File: src/rtl/sdram_req_queue.sv
// rtl/sdram_req_queue.sv - in-order request FIFO and single-issue command front end for memory_controller
// Optional statistics counters (CNT_CLR, WR_CNT, RD_CNT) are built when SDRAM_REQ_QUEUE_STATS_EN is defined.
module sdram_req_queue #(
   parameter int DEPTH  = 8,
   parameter int ADR_W  = 13,
   parameter int DATA_W = 16
) (
   input  logic                   CLK,
   input  logic                   NRST,
   // host request side
   input  logic                   REQ_VALID,
   output logic                   REQ_READY,
   input  logic                   REQ_WE,
   input  logic [ADR_W-1:0]       REQ_ADR,
   input  logic [1:0]             REQ_BDR,
   input  logic [DATA_W-1:0]      REQ_DATA,
   // host read return
   output logic                   RD_VALID,
   output logic [DATA_W-1:0]      RD_DATA,
   // queue status
   output logic                   FULL,
   output logic                   EMPTY,
   output logic [$clog2(DEPTH):0] LEVEL,
   // controller user port
   output logic [ADR_W-1:0]       ADR_IN,
   output logic [1:0]             BDR_IN,
   output logic [DATA_W-1:0]      DIN,
   output logic                   RE_IN,
   output logic                   WE_IN,
   input  logic [DATA_W-1:0]      DOUT,
   input  logic                   RDY
`ifdef SDRAM_REQ_QUEUE_STATS_EN
   ,
   input  logic                   CNT_CLR,
   output logic [15:0]            WR_CNT,
   output logic [15:0]            RD_CNT
`endif
);

   localparam int PTR_W = $clog2(DEPTH);
   localparam int ENT_W = 1 + 2 + ADR_W + DATA_W;
   localparam logic [PTR_W:0] CNT_FULL = (PTR_W+1)'(DEPTH);

   // Issue FSM encoding
   localparam logic [1:0] S_IDLE      = 2'd0;
   localparam logic [1:0] S_ISSUE     = 2'd1;
   localparam logic [1:0] S_WAIT_ACK  = 2'd2;
   localparam logic [1:0] S_WAIT_DONE = 2'd3;

   logic [ENT_W-1:0]  mem [DEPTH];
   logic [PTR_W-1:0]  wr_ptr;
   logic [PTR_W-1:0]  rd_ptr;
   logic [PTR_W:0]    count;
   logic [1:0]        state;
   logic              cmd_we;

   logic              push;
   logic              pop;
   logic [ENT_W-1:0]  head;
   logic              head_we;
   logic [1:0]        head_bdr;
   logic [ADR_W-1:0]  head_adr;
   logic [DATA_W-1:0] head_data;

   // Status comes from the registered count only, so a same-cycle pop never frees a slot early.
   assign FULL      = (count == CNT_FULL);
   assign EMPTY     = (count == '0);
   assign LEVEL     = count;
   assign REQ_READY = !FULL;

   assign push = REQ_VALID && REQ_READY;
   assign pop  = (state == S_IDLE) && !EMPTY && RDY;

   // Head-of-queue entry layout: {WE, BDR, ADR, DATA}
   assign head      = mem[rd_ptr];
   assign head_we   = head[ENT_W-1];
   assign head_bdr  = head[ENT_W-2 -: 2];
   assign head_adr  = head[DATA_W +: ADR_W];
   assign head_data = head[DATA_W-1:0];

   // Entry storage: written on every accepted push, no reset needed since count gates reads.
   always_ff @(posedge CLK) begin
      if (push) begin
         mem[wr_ptr] <= {REQ_WE, REQ_BDR, REQ_ADR, REQ_DATA};
      end
   end

   // Write and read pointers; natural power-of-two wrap.
   always_ff @(posedge CLK or negedge NRST) begin
      if (!NRST) begin
         wr_ptr <= '0;
         rd_ptr <= '0;
      end else begin
         if (push) begin
            wr_ptr <= wr_ptr + 1'b1;
         end
         if (pop) begin
            rd_ptr <= rd_ptr + 1'b1;
         end
      end
   end

   // Occupancy count; simultaneous push and pop leaves it unchanged.
   always_ff @(posedge CLK or negedge NRST) begin
      if (!NRST) begin
         count <= '0;
      end else begin
         case ({push, pop})
            2'b10:   count <= count + 1'b1;
            2'b01:   count <= count - 1'b1;
            default: count <= count;
         endcase
      end
   end

   // Issue FSM: one request in flight, handshake on RDY falling then rising.
   always_ff @(posedge CLK or negedge NRST) begin
      if (!NRST) begin
         state <= S_IDLE;
      end else begin
         case (state)
            S_IDLE: begin
               if (pop) begin
                  state <= S_ISSUE;
               end
            end
            S_ISSUE: begin
               state <= S_WAIT_ACK;
            end
            S_WAIT_ACK: begin
               if (!RDY) begin
                  state <= S_WAIT_DONE;
               end
            end
            S_WAIT_DONE: begin
               if (RDY) begin
                  state <= S_IDLE;
               end
            end
            default: begin
               state <= S_IDLE;
            end
         endcase
      end
   end

   // Command field registers: loaded on pop and held until the next pop.
   always_ff @(posedge CLK or negedge NRST) begin
      if (!NRST) begin
         cmd_we <= 1'b0;
         ADR_IN <= '0;
         BDR_IN <= '0;
         DIN    <= '0;
      end else if (pop) begin
         cmd_we <= head_we;
         ADR_IN <= head_adr;
         BDR_IN <= head_bdr;
         DIN    <= head_data;
      end
   end

   // Command strobes: registered, high only for the ISSUE cycle, never both at once.
   always_ff @(posedge CLK or negedge NRST) begin
      if (!NRST) begin
         WE_IN <= 1'b0;
         RE_IN <= 1'b0;
      end else begin
         WE_IN <= pop && head_we;
         RE_IN <= pop && !head_we;
      end
   end

   // Read return: capture DOUT when RDY rises in WAIT_DONE and strobe RD_VALID the next cycle.
   always_ff @(posedge CLK or negedge NRST) begin
      if (!NRST) begin
         RD_VALID <= 1'b0;
         RD_DATA  <= '0;
      end else begin
         RD_VALID <= 1'b0;
         if ((state == S_WAIT_DONE) && RDY && !cmd_we) begin
            RD_DATA  <= DOUT;
            RD_VALID <= 1'b1;
         end
      end
   end

`ifdef SDRAM_REQ_QUEUE_STATS_EN
   // Statistics: count write strobes and read returns; clear wins over a same-cycle increment.
   always_ff @(posedge CLK or negedge NRST) begin
      if (!NRST) begin
         WR_CNT <= 16'd0;
         RD_CNT <= 16'd0;
      end else if (CNT_CLR) begin
         WR_CNT <= 16'd0;
         RD_CNT <= 16'd0;
      end else begin
         if (WE_IN) begin
            WR_CNT <= WR_CNT + 16'd1;
         end
         if (RD_VALID) begin
            RD_CNT <= RD_CNT + 16'd1;
         end
      end
   end
`endif

endmodule

File: config.mk
export PLATFORM = asap7
export DESIGN_NAME = sdram_req_queue
export DESIGN_NICKNAME = d
export VERILOG_FILES = /design/src/rtl/sdram_req_queue.sv
export SDC_FILE = /design/constraint.sdc
export NUM_CORES = 1
export LEC_CHECK = 0
export BUFFER_PORTS_ARGS = -buffer_cell BUFx2_ASAP7_75t_R
export CORE_UTILIZATION = 55
export CORNER = BC
export DETAILED_ROUTE_END_ITERATION = 10
export GPL_ROUTABILITY_DRIVEN = 1
export GPL_TIMING_DRIVEN = 0
export PLACE_DENSITY = 0.83
export SYNTH_ARGS = -nofsm -noshare
export SYNTH_HDL_FRONTEND = slang
export SYNTH_SLANG_ARGS = --single-unit
File: constraint.sdc
# times in ps, capacitances in fF
create_clock -name CLK -period 200 [get_ports CLK]
set_clock_uncertainty 20 [all_clocks]
set_input_delay 30 -clock CLK [delete_from_list [all_inputs] [get_ports CLK]]
set_output_delay 30 -clock CLK [all_outputs]
set_load 1 [all_outputs]
Word level (Yosys, flattened, before mapping)
Memory sizes are Yosys's and may differ from the RTL's.
Index checks and enable logic that the tools add are counted.
Operators by class
  $add $sub $neg: 4
  eq/ne operators: 9
  mux-type cells: 8
  reductions and logical operators: 15
Operators with widths (number)
  2-bit one-hot mux with 4 select lines: 1
  4-bit one-hot mux with 2 select lines: 1
  1-bit logical AND: 7
  3-bit by 1-bit adder with 3-bit output (second input constant): 2
  2-bit equality test (second input constant): 3
  2-bit 2-to-1 mux: 3
  2-bit inequality test (second input constant): 3
  4-bit by 1-bit adder with 4-bit output (second input constant): 1
  2-bit by 1-bit equality test with 1-bit output (second input constant): 2
  4-bit equality test (second input constant): 1
  1-bit logical NOT: 4
  4-bit logical NOT: 1
  4-bit by 1-bit subtractor with 4-bit output (second input constant): 1
  1-bit 2-to-1 mux: 3
  3-bit AND reduction: 1
  2-bit logical NOT: 1
  2-bit nonzero test: 1
Storage, ports and cells
  flip-flop bits (word level): 63
  RAM bits: 256
  input port bits: 52
  memories kept: 1
Memory list
  mem: depth 8, width 32, rd ports 1, clocked after Yosys merged registers in 0, write ports 1, RTL line 50  | logic [ENT_W-1:0] mem [DEPTH];

Longest topological paths before layout
Gate-level depths: netlist of run 1.
  depth in word-level cells: 6
  gate-level depth with buffers: 7
  gate-level depth less buffers: 5

Least setup slack after synthesis of run 1
OpenSTA, ideal clock, no wires.
  kind: reg2reg
  start point: register count[2], in the netlist LEVEL[2]
  end point: register ADR_IN[3]
  setup time: 14.7 ps
  data arrival time: 172.7 ps
  required time: 165.3 ps
  slack: -7.4 ps
  cell stages (with the launch flop): 8
  buffers on the path: 3
  clock period less this slack: 207.4 ps
  path through: DFFASRHQNx1 AND4x1 BUFx6f OR2x6 BUFx12f BUFx12f NAND2x1 OA31x2
Between the ends
  longest elaborated chain between the ends: 4
Ends and longest elaborated chain
  start, declared: RTL line 53  | logic [PTR_W:0] count;
  start signal, assigned: RTL line 109  | 2'b10: count <= count + 1'b1;
  start signal, assigned: RTL line 110  | 2'b01: count <= count - 1'b1;
  start signal, assigned: RTL line 111  | default: count <= count;
  4-bit logical NOT: RTL line 67  | assign EMPTY = (count == '0);
  named net EMPTY: RTL line 22  | output logic EMPTY,
  1-bit logical NOT: RTL line 72  | assign pop = (state == S_IDLE) && !EMPTY && RDY;
  1-bit logical AND (2 in series): RTL line 72
  end signal, assigned: RTL line 156  | ADR_IN <= head_adr;
  end, declared: RTL line 25  | output logic [ADR_W-1:0] ADR_IN,
The timed path passes the listed nets, and every way through them passes these cells.
A chain may end at the register's enable or synchronous reset.

Final worst setup path of run 1
  start point: register count[0], in the netlist LEVEL[0]
  end point: memory mem[0][19] in the netlist's numbering
Between the ends
  longest elaborated chain between the ends: 5
Ends and longest elaborated chain
  4-bit equality test: RTL line 66  | assign FULL = (count == CNT_FULL);
  1-bit logical NOT: RTL line 69  | assign REQ_READY = !FULL;
  1-bit logical AND: RTL line 71  | assign push = REQ_VALID && REQ_READY;
  1-bit 2-to-1 mux: RTL line 83  | if (push) begin
  1-bit 2-to-1 mux (not written as such): RTL line 84  | mem[wr_ptr] <= {REQ_WE, REQ_BDR, REQ_ADR, REQ_DATA};
  end, declared: RTL line 50
Every way passes these cells.

==> results.md, run 1 <==
- Status: finished with violations
- Failing checks: setup timing
- H-tree Lvls: 2
- Die Span Y: 22.3 um
- Critical path required time: 244 ps
- Worst Path Max Fanout: 6
- Gate Count Post-Synth: 1788
- Grt peak-use layer: M2
- Clock net sink count: 319
- Final TNS setup: -11026 ps
- GRT Util Overall: 15.9%
- Final period util: 122%
- Via-to-Cell Ratio: 8.18
- Ys Warns: 1
- WL/cell: 2.97 um
- GPL Wtd Cong: 0.630
- Iteration-0 DRC Markers: 687
- Buffers on Ports: 108
- Row count: 74
- WHS: 1.91 ps
- TritonCTS buffer count: 38
- Largest net degree at the start of global routing: 60
- Routing usage on M3: 32.3%
- Register area share after synthesis: 43.4%
- Horiz. Die Dim: 22.3 um
- Max Transition Viols Final: 0
- Residual DRC count: 0
- Layout Nets: 2340
- Insertion delay to the later sink of the worst-skew pair: 75 ps
- Post-synthesis to final-layout area growth: 26.6%
- First-pass GRT wire length: 9920 um
- Post-synth cell types: 32
- Mapped Avg Cell Area: 0.127 um^2
- Final worst path period need: 244 ps
- CORE AREA: 405 um^2
- DPL Wire Length: 4130 um
- Share of cells above drive strength 1: 42.6%
- Kind of critical path: flip-flop to flip-flop
- Starting density of the core: 56.1%
- DR vias: 20154
- Min-Delay Path Class: input pin to asynchronous set/reset pin
- Worst setup SP type: flip-flop
- Data arrival, critical path: 288 ps
- Reg2reg end: mem[0][19]
- FF-to-FF setup slack: -44 ps
- Worst vdd ir: 18800 uV
- Max_slew headroom: 26.6%
- Post-Syn Area: 227 um^2
- Grt M2 use: 35.1%
- Worst R2R Path Depth: 9
- Power per standard cell area: 54500 mW/mm^2
- Total wire length: 7320 um
- Drt pass-1 iters: 4
- Root Driver: BUFx4
- Final worst slack: -43.6 ps
- Setup crit end kind: flip-flop
- Final Power: 15.7 mW
- Antenna viol nets, final: 0
- Vias in the first global route: 17601
- Yosys reg bits: 319
- Reg clk slew, reported paths: 14 ps
- Worst-margin pin slew: 235 ps
- IO Pins: 109
- Antenna fix cells: 0
- Die Area: 498 um^2
- P_leak: 178 nW
- Worst R2R Start: LEVEL[0]
- Grt ovf: 0
- TritonCTS clock tree: done
- Fmax: 4100 MHz
- Hold Fails Final Rpt: 0
- RSZ-0062 raised after global routing: true
- Final Setup Violations: 315
- Clk buf depth: 3
- Pre-CTS setup slack: -22.9 ps
- Max-cap viol count: 0
- M4 GRT Util: 5.99%
==> placed cells by master (no fill, tap or decap), types with 4 or more instances in the layout <==
master / Yosys / final
NAND2x2: 0 / 31
AND3x4: 4 / 5
OR3x1: 11 / 7
OR3x2: 0 / 4
AO21x1: 205 / 205
BUFx12f: 3 / 38
NAND2x1: 164 / 133
AOI21x1: 5 / 5
OA211x2: 66 / 66
XNOR2x2: 8 / 8
OA31x2: 32 / 32
BUFx6f: 4 / 70
DFFHQNx1: 256 / 256
BUFx4f: 4 / 19
BUFx4: 0 / 5
BUFx3: 46 / 83
TIEHIx1: 1 / 63
BUFx8: 0 / 34
DFFASRHQNx1: 63 / 63
AND2x2: 10 / 10
BUFx2: 105 / 373
NOR2x1: 21 / 20
OR4x1: 129 / 129
OA21x2: 192 / 192
AND4x1: 131 / 130
INVx1: 315 / 313
==> what timing repair did <==
action | 4_1_cts | 5_1_grt
endpoints found under the setup margin | 307 | 359
resized for setup | 211 | 115
pin swaps | 62 | 21
setup buffers | 23 | 46
hold buffers | 186 | 3
hold endpoints to repair | 344 | 3
cloned | 18 | 17
==> routing by layer <==
layer / vias to the layer above / routed length [um]
M5: 10 / 324
M1: 6998 / -
M4: 329 / 1310
M2: 10592 / 2160
M6: 0 / 8
M7: - / 0
M3: 2225 / 3510
==> cell usage after synthesis, drive strengths merged <==
master       n  share of area, %
AO22         1             0.058
OR2          2              0.12
OAI21        1             0.051
AO31         2              0.21
AND2        10              0.39
TIEHI        1             0.019
AO21       205               7.9
AOI21        5              0.26
INV        317               6.1
OA211       66               3.4
BUF        162               6.0
XNOR2        8              0.57
OR5          1             0.051
OR3         11              0.42
OA21       192               8.6
DFFHQN     256                33
AND3         7              0.48
DFFASRHQN   63                11
NAND3        1             0.071
NAND2      164               6.3
OR4        129               5.8
OA31        32               3.1
NOR2        21              0.81
AND4       131               5.9
==> worst max path at each step <==
| stage | startpoint | slack, ps | cells after the start | endpoint |
|---|---|---|---|---|
| floorplan | LEVEL[2] | -6 | 7 | ADR_IN[3] |
| global placement | LEVEL[2] | -20 | 6 | ADR_IN[3] |
| detailed placement | LEVEL[0] | -23 | 6 | mem[5][24] |
| CTS | LEVEL[0] | -37 | 4 | REQ_READY |
| global route | LEVEL[0] | -45 | 8 | mem[3][21] |
| finish | LEVEL[0] | -44 | 9 | mem[0][19] |
==> worst max-delay path, stage by stage, from the launching register on <==
cell	delay (ps)
DFFASRHQNx1	49
BUFx3	20
BUFx6f	14
NAND2x2	9
OA31x2	27
BUFx6f	17
BUFx12f	16
BUFx12f	16
AND4x1	22
AO21x1	13
==> cells by family after synthesis <==
| kind of cell | after synthesis | share of synthesized area, % |
|---|---|---|
| compound gates | 504 | 23.6 |
| buf+inv | 479 | 12.1 |
| simple gates | 477 | 20.3 |
| flops | 319 | 43.4 |
| xor+xnor | 8 | 0.565 |
| other cells | 1 | 0.0193 |
==> sequential cells by signal, indices dropped and copies added, names as in the netlist <==
signal,cells
RD_VALID,1
wr_ptr,3
RE_IN,1
mem,256
WE_IN,1
LEVEL,4
rd_ptr,3
BDR_IN,2
state,2
RD_DATA,16
DIN,16
ADR_IN,13
cmd_we,1
==> power by group <==
group | switching (mW) | total, mW | leakage (nW) | internal, mW
Clock | 0.909 | 2.10 | 8.15 | 1.19
Sequential | 0.673 | 5.23 | 46.4 | 4.56
Combinational | 4.18 | 8.34 | 123 | 4.16
Total | 5.76 | 15.7 | 178 | 9.91
==> final cells by class <==
type	count	area, um^2
plain buffers	161	19.5
clock buffers	67	9.70
clock inverters	2	0.117
fillers	1742	117
inverters	317	14.0
multi-input cells	990	103
flip-flops and latches	319	98.5
well taps	148	4.32
tie cells	63	2.76
repair buffers	398	35.3
==> per-stage QoR <==
stage	std cells	cell area [um^2]	util, %
after detailed placement	2106	242	59.8
after global placement	2106	242	59.8
after global routing	2465	287	71.0
after CTS	2402	277	68.5
final	2465	287	71.0
after floorplan	1850	230	-
Note: power is estimated with default switching activity, not from simulation.
==> run 2, diff against run 1 <==
--- a/config.mk
+++ b/config.mk
@@ -5,6 +5,7 @@
 export SDC_FILE = /design/constraint.sdc
 export NUM_CORES = 1
 export LEC_CHECK = 0
+export ABC_AREA = 1
 export BUFFER_PORTS_ARGS = -buffer_cell BUFx2_ASAP7_75t_R
 export CORE_UTILIZATION = 55
 export CORNER = BC
==> results.md, run 2 <==
- Row count: 72 (was 74)
- Die Area: 464 um^2 (was 498 um^2)
- Insertion delay to the later sink of the worst-skew pair: 74 ps (was 75 ps)
- Post-Syn Area: 210 um^2 (was 227 um^2)
- Reg with most FFs: mem (unchanged)
- Worst vdd ir: 14800 uV (was 18800 uV)
- Grt ovf: 0 (unchanged)
- Crit path launch: LEVEL[3] (was LEVEL[0])
- Worst-margin pin slew: 240 ps (was 235 ps)
- Grt M2 use: 34.9% (was 35.1%)
- Worst R2R Path Depth: 9 (unchanged)
- Via-to-Cell Ratio: 7.52 (was 8.18)
- Largest net degree at the start of global routing: 61 (was 60)
- Starting density of the core: 55.5% (was 56.1%)
- TritonCTS buffer count: 38 (unchanged)
- Antenna fix cells: 0 (unchanged)
- Critical path required time: 246 ps (was 244 ps)
- Power per standard cell area: 49000 mW/mm^2 (was 54500 mW/mm^2)
- Layout Nets: 2220 (was 2340)
- Horiz. Die Dim: 21.5 um (was 22.3 um)
- H-tree Lvls: 2 (unchanged)
- Final core occ: 73.4% (was 71.0%)
- Worst R2R Start: LEVEL[3] (was LEVEL[0])
- Antenna viol nets, final: 0 (unchanged)
- Register area share after synthesis: 46.9% (was 43.4%)
- Mapped Avg Cell Area: 0.129 um^2 (was 0.127 um^2)
- GRT Util Overall: 16.0% (was 15.9%)
- TritonCTS clock tree: done (unchanged)
- Most frequent cells in the layout: BUFx2 (365), INVx1 (298), AO21x1 (289) (was BUFx2 (373), INVx1 (313), DFFHQNx1 (256))
- Final Power: 13.6 mW (was 15.7 mW)
- Most common cell after layout, fill and taps aside: BUFx2 (unchanged)
- Vias in the first global route: 15816 (was 17601)
- Main area contributors after synthesis: DFFHQNx1 (36%), AO21x1 (12%), DFFASRHQNx1 (11%) (was DFFHQNx1 (33%), DFFASRHQNx1 (11%), OA21x2 (8.6%))
- Share of the synthesized area in the top cell type: 35.5% (was 32.9%)
- Final period util: 125% (was 122%)
- Biggest regs: mem: 256 flops, DIN: 16 flops, RD_DATA: 16 flops (unchanged)
- Root Driver: BUFx4 (unchanged)
- Drt pass-1 iters: 4 (unchanged)
- Dominant cell type by area after synthesis: DFFHQNx1 (unchanged)
- Max_slew headroom: 25.1% (was 26.6%)
- Max FFs per register: 256 (unchanged)
- CORE AREA: 379 um^2 (was 405 um^2)
- Hold Fails Final Rpt: 0 (unchanged)
- P_leak: 178 nW (about the same)
- Ys Warns: 1 (unchanged)
- Clock net sink count: 319 (unchanged)
- Iteration-0 DRC Markers: 407 (was 687)
- Worst setup SP type: flip-flop (unchanged)
- Total wire length: 6460 um (was 7320 um)
- DR vias: 17609 (was 20154)
- RSZ-0062 raised after global routing: true (unchanged)
- M4 GRT Util: 5.15% (was 5.99%)
- First-pass GRT wire length: 9110 um (was 9920 um)
- Final Setup Violations: 308 (was 315)
- Clk buf depth: 3 (unchanged)
- GPL Wtd Cong: 0.590 (was 0.630)
- Worst Path Max Fanout: 8 (was 6)
- Fmax: 4000 MHz (was 4100 MHz)
- Setup crit end kind: flip-flop (unchanged)
- DPL Wire Length: 3410 um (was 4130 um)
- Final TNS setup: -11664 ps (was -11026 ps)
- Max Transition Viols Final: 0 (unchanged)
- Data arrival, critical path: 296 ps (was 288 ps)
- Share of cells above drive strength 1: 43.1% (was 42.6%)
- Gate Count Post-Synth: 1632 (was 1788)
- Buffers on Ports: 108 (unchanged)
- Commonest cells in the netlist: INVx1 (302), AO21x1 (289), DFFHQNx1 (256), NOR2x1 (239), OA21x2 (140) (was INVx1 (315), DFFHQNx1 (256), AO21x1 (205), OA21x2 (192), NAND2x1 (164))
- Routing usage on M3: 34.4% (was 32.3%)
- Die Span Y: 21.5 um (was 22.3 um)
- Count leader, synth: INVx1 (unchanged)
- Commonest register cell after synthesis: DFFHQNx1 (unchanged)
- Kind of critical path: flip-flop to flip-flop (unchanged)
- IO Pins: 109 (unchanged)
- Failing checks: setup timing (unchanged)
- Final worst slack: -49.9 ps (was -43.6 ps)
- FFs w/ async S/R, synth: 19.7% (unchanged)
- Residual DRC count: 0 (unchanged)
- Status: finished with violations (unchanged)
- Min-Delay Path Class: input pin to asynchronous set/reset pin (unchanged)
- Reg clk slew, reported paths: 13 ps (was 14 ps)
- WL/cell: 2.76 um (was 2.97 um)
- Grt peak-use layer: M2 (unchanged)
- Final worst path period need: 250 ps (was 244 ps)
- Yosys reg bits: 319 (unchanged)
- Max-cap viol count: 0 (unchanged)
- Post-synthesis to final-layout area growth: 32.4% (was 26.6%)
- Post-synth cell types: 30 (was 32)
[run 2: cell type report]
class                           count  area [um^2]
Inverter                          313         14.1
Fill cell                        1483          101
Clock inverter                      1       0.0437
Buffer                             97         13.6
Tie cell                           63         2.76
Tap cell                          144         4.20
Sequential cell                   319         98.5
Clock buffer                       69         9.07
Timing Repair Buffer              434         39.3
Multi-Input combinational cell    902         96.7
[run 2: what timing repair did]
item                                   4_1_cts  5_1_grt
gates resized for setup                    240      116
setup buffers                               56       24
hold buffers                               210        5
cloned                                      40        3
endpoints found under the hold margin      336        9
setup endpoints to repair                  307      331
pin swaps                                   37       27
[run 2: per-stage QoR]
step | instances | instance area [um^2] | hold WS [ps] | setup slack, ps
2_1_floorplan | 1694 | 216 | -6.90 | -37.2
3_5_place_dp | 1946 | 228 | 19.4 | -60.7
3_3_place_gp | 1946 | 228 | 19.3 | -57.2
4_1_cts | 2319 | 271 | 0.0715 | -35.0
5_1_grt | 2342 | 278 | 1.04 | -50.7
6_report | 2342 | 278 | 0.299 | -49.9
[run 2: worst max-delay path, stage by stage (launching register included)]
cell and delay [ps]:
DFFASRHQNx1 55, INVx4 12, NAND2x2 9, OAI21x1 18, NOR2x2 25, NAND2x2 19
BUFx12f 19, BUFx12f 20, NOR2x1 8, AO21x2 20
[run 2: kinds of logic after synthesis]
| group | Yosys count | synth area share [%] |
|---|---|---|
| compound gates | 544 | 26.4 |
| xor+xnor | 11 | 0.839 |
| fa+ha+maj | 1 | 0.0624 |
| buf+inv | 415 | 11.1 |
| flops | 319 | 46.9 |
| other cells | 1 | 0.0208 |
| simple gates | 341 | 14.6 |
[run 2: routing by layer]
metal  part of all wire [%]  wire, um  up-vias
M7                        0         0        -
M6                    0.015         1        0
M5                      4.2       274        8
M4                       17      1090      263
M3                       50      3210     1777
M2                       29      1880     9332
M1                        -         -     6229
[run 2: worst paths after layout]
path / to / slack, ps
worst min-delay path: RD_DATA[5] / 0.3
worst max-delay path: mem[7][22] / -50
worst max register to register: mem[7][22] / -50
worst min register to register: ADR_IN[6] / 20
min in group CLK: mem[4][14] / 2
max in group asynchronous: RD_VALID / 89
[run 2: power breakdown]
part,leakage [nW],internal [mW],switching (mW),total [mW]
Sequential,46.7,4.39,0.579,4.97
Clock,7.31,1.07,0.876,1.95
Combinational,124,3.37,3.34,6.72
==> run 3, diff against run 2 <==
==> constraint.sdc (replaced) <==
# times in ps, capacitances in fF
create_clock -name CLK -period 200 [get_ports CLK]
set_clock_uncertainty 20 [all_clocks]
set_input_delay 10 -clock CLK [delete_from_list [all_inputs] [get_ports CLK]]
set_output_delay 10 -clock CLK [all_outputs]
set_load 1 [all_outputs]
==> results.md, run 3 (same netlist as run 2, synthesis figures left out) <==
- CP delay by family, top: simple AND/OR/NAND/NOR gates (unchanged)
- Iteration-0 DRC Markers: 426 (was 407)
- IO Pins: 109 (unchanged)
- Kind of critical path: flip-flop to flip-flop (unchanged)
- Critical Path Max Stage Delay: 51 ps (was 55 ps)
- TritonCTS buffer count: 38 (unchanged)
- Comb power frac: 49.5% (was 49.3%)
- Max_slew headroom: 22.8% (was 25.1%)
- Reg power frac: 36.2% (was 36.4%)
- GPL Wtd Cong: 0.590 (unchanged)
- Top cell by count, worst path: NAND2x2
- Failing checks: hold timing, setup timing (was setup timing)
- Layout Cell Area excl Fill: 286 um^2 (was 278 um^2)
- Setup crit end kind: flip-flop (unchanged)
- Vias in the first global route: 16373 (was 15816)
- WHS: -2.50 ps (was 0.299 ps)
- Largest net degree at the start of global routing: 64 (was 61)
- Max FFs per register: 256 (unchanged)
- Final period util: 121% (was 125%)
- DR vias: 18467 (was 17609)
- Insertion delay to the later sink of the worst-skew pair: 74 ps (about the same)
- Total wire length: 6810 um (was 6460 um)
- Fmax: 4120 MHz (was 4000 MHz)
- TritonCTS clock tree: done (unchanged)
- Placed Area: 228 um^2 (unchanged)
- Antenna viol nets, final: 0 (unchanged)
- Final TNS setup: -10355 ps (was -11664 ps)
- Final worst slack: -43.0 ps (was -49.9 ps)
- Max-cap viol count: 0 (unchanged)
- Row count: 72 (unchanged)
- Starting density of the core: 55.5% (unchanged)
- Clock net sink count: 319 (unchanged)
- Clk buf depth: 3 (unchanged)
- Final worst path period need: 243 ps (was 250 ps)
- Share of cells above drive strength 1: 45.5% (was 43.1%)
- Worst setup SP type: flip-flop (unchanged)
- Via-to-Cell Ratio: 7.63 (was 7.52)
- WL/cell: 2.81 um (was 2.76 um)
- Critical-path top delay cell: DFFASRHQNx1 (unchanged)
- Worst-margin pin slew: 247 ps (was 240 ps)
- Worst R2R Start: LEVEL[3] (unchanged)
- Die Area: 464 um^2 (unchanged)
- RSZ-0062 raised after global routing: true (unchanged)
- Reg with most FFs: mem (unchanged)
- Most frequent cells in the layout: BUFx2 (439), INVx1 (298), AO21x1 (289) (was BUFx2 (365), INVx1 (298), AO21x1 (289))
- Worst vdd ir: 14500 uV (was 14800 uV)
- Reg clk slew, reported paths: 12 ps (was 13 ps)
- Pre-CTS setup slack: -60.7 ps (unchanged)
- Hold Fails Final Rpt: 5 (was 0)
- Antenna fix cells: 0 (unchanged)
- Final Non-Filler Cells: 2419 (was 2342)
- Worst Path Max Fanout: 8 (unchanged)
- Drt pass-1 iters: 6 (was 4)
- Residual DRC count: 0 (unchanged)
- Data arrival, critical path: 288 ps (was 296 ps)
- First-pass GRT wire length: 9360 um (was 9110 um)
- Biggest regs: mem: 256 flops, DIN: 16 flops, RD_DATA: 16 flops (unchanged)
- CORE AREA: 379 um^2 (unchanged)
- Cells after DPL: 1946 (unchanged)
- DR WL M3: 3370 um (was 3210 um)
- GRT Util Overall: 16.5% (was 16.0%)
- Layout Nets: 2297 (was 2220)
- Die Span Y: 21.5 um (unchanged)
- Final Setup Violations: 304 (was 308)
- Critical path required time: 245 ps (was 246 ps)
- Buf/Inv on CP: 4 (was 3)
- Min-Delay Path Class: input pin to asynchronous set/reset pin (unchanged)
- Max Transition Viols Final: 0 (unchanged)
- P_leak: 184 nW (was 178 nW)
- Clock share of power: 14.3% (about the same)
- Status: finished with violations (unchanged)
- Sw power: 4.89 mW (was 4.80 mW)
- Most common cell after layout, fill and taps aside: BUFx2 (unchanged)
- Post-synthesis to final-layout area growth: 35.9% (was 32.4%)
- H-tree Lvls: 2 (unchanged)
- Final Power: 13.8 mW (was 13.6 mW)
- Crit path launch: LEVEL[3] (unchanged)
- DPL Wire Length: 3410 um (unchanged)
- Horiz. Die Dim: 21.5 um (unchanged)
- Grt ovf: 0 (unchanged)
- Int Pwr: 8.88 mW (was 8.84 mW)
- Root Driver: BUFx4 (unchanged)
- Crit-path cells: INVx4, NAND2x2, NOR2x2, INVx3, AND3x1, BUFx6f, NAND2x2, BUFx6f, NAND2x2, OA21x2 (was INVx4, NAND2x2, OAI21x1, NOR2x2, NAND2x2, BUFx12f, BUFx12f, NOR2x1, AO21x2)
- Power per standard cell area: 48200 mW/mm^2 (was 49000 mW/mm^2)
- Wl on M2: 1930 um (was 1880 um)
- Sw frac: 35.5% (was 35.2%)
- Buffers on Ports: 108 (unchanged)
- M4 wire len: 1160 um (was 1090 um)
run 3: cell type report:
| cell class | instances | area [um^2] |
|---|---|---|
| flip-flops and latches | 319 | 98.5 |
| clock inverters | 1 | 0.0437 |
| tie cells | 63 | 2.76 |
| multi-input cells | 902 | 97.4 |
| clock buffers | 69 | 9.07 |
| well taps | 144 | 4.20 |
| repair buffers | 511 | 45.7 |
| plain buffers | 97 | 13.8 |
| inverters | 313 | 14.1 |
| fillers | 1418 | 93.4 |
run 3: timing repair:
action | CTS | global route
setup endpoints to repair | 304 | 323
setup buffers | 52 | 25
cloned | 41 | 8
gates resized for setup | 234 | 151
pin swaps | 37 | 24
hold buffers | 286 | 0
endpoints found under the hold margin | 352 | 0
run 3: worst register-to-register path, stage by stage, from the launching register on:
cell and delay (ps):
DFFASRHQNx1 51, INVx4 9, NAND2x2 12, NOR2x2 14
INVx3 7, AND3x1 20, BUFx6f 19, NAND2x2 22
BUFx6f 26, NAND2x2 17, OA21x2 17
run 3: path summary, 6_finish.rpt:
check                             end  slack [ps]  depth (start not counted)
max reg2reg                mem[0][19]         -43                         10
min reg2reg                 ADR_IN[6]          20                          1
max                        mem[0][19]         -43                         10
min                        RD_DATA[4]          -3                          4
min in group CLK           RD_DATA[2]           2                          8
max in group asynchronous      DIN[8]         107                          4
run 3: per-stage QoR:
step                      util (%)  hold WS (ps)
after floorplan                  -         -26.9
after global placement        60.1          3.16
after detailed placement      60.1          3.60
after CTS                     72.8        0.0967
after global routing          75.4         0.754
final                         75.4         -2.50
run 3: power groups by stage:
stage                     Sequential (mW)  Clock, mW  Combinational [mW]
final                                4.99       1.96                6.82
after CTS                            4.93       1.92                6.25
after global placement               4.98          0                5.36
after global routing                 5.02       2.02                6.96
after detailed placement             5.00          0                5.43
after floorplan                      4.93          0                4.56
run 3: routing by layer:
| layer | vias up | track usage [%] | part of all wire (%) |
|---|---|---|---|
| M3 | 2024 | 34.9 | 49 |
| M2 | 9735 | 34.8 | 28 |
| M4 | 294 | 5.89 | 17 |
| M6 | 9 | 0.176 | 0.24 |
| M1 | 6383 | - | - |
| M5 | 22 | 4.74 | 4.7 |
| M7 | - | 0.122 | 0.21 |
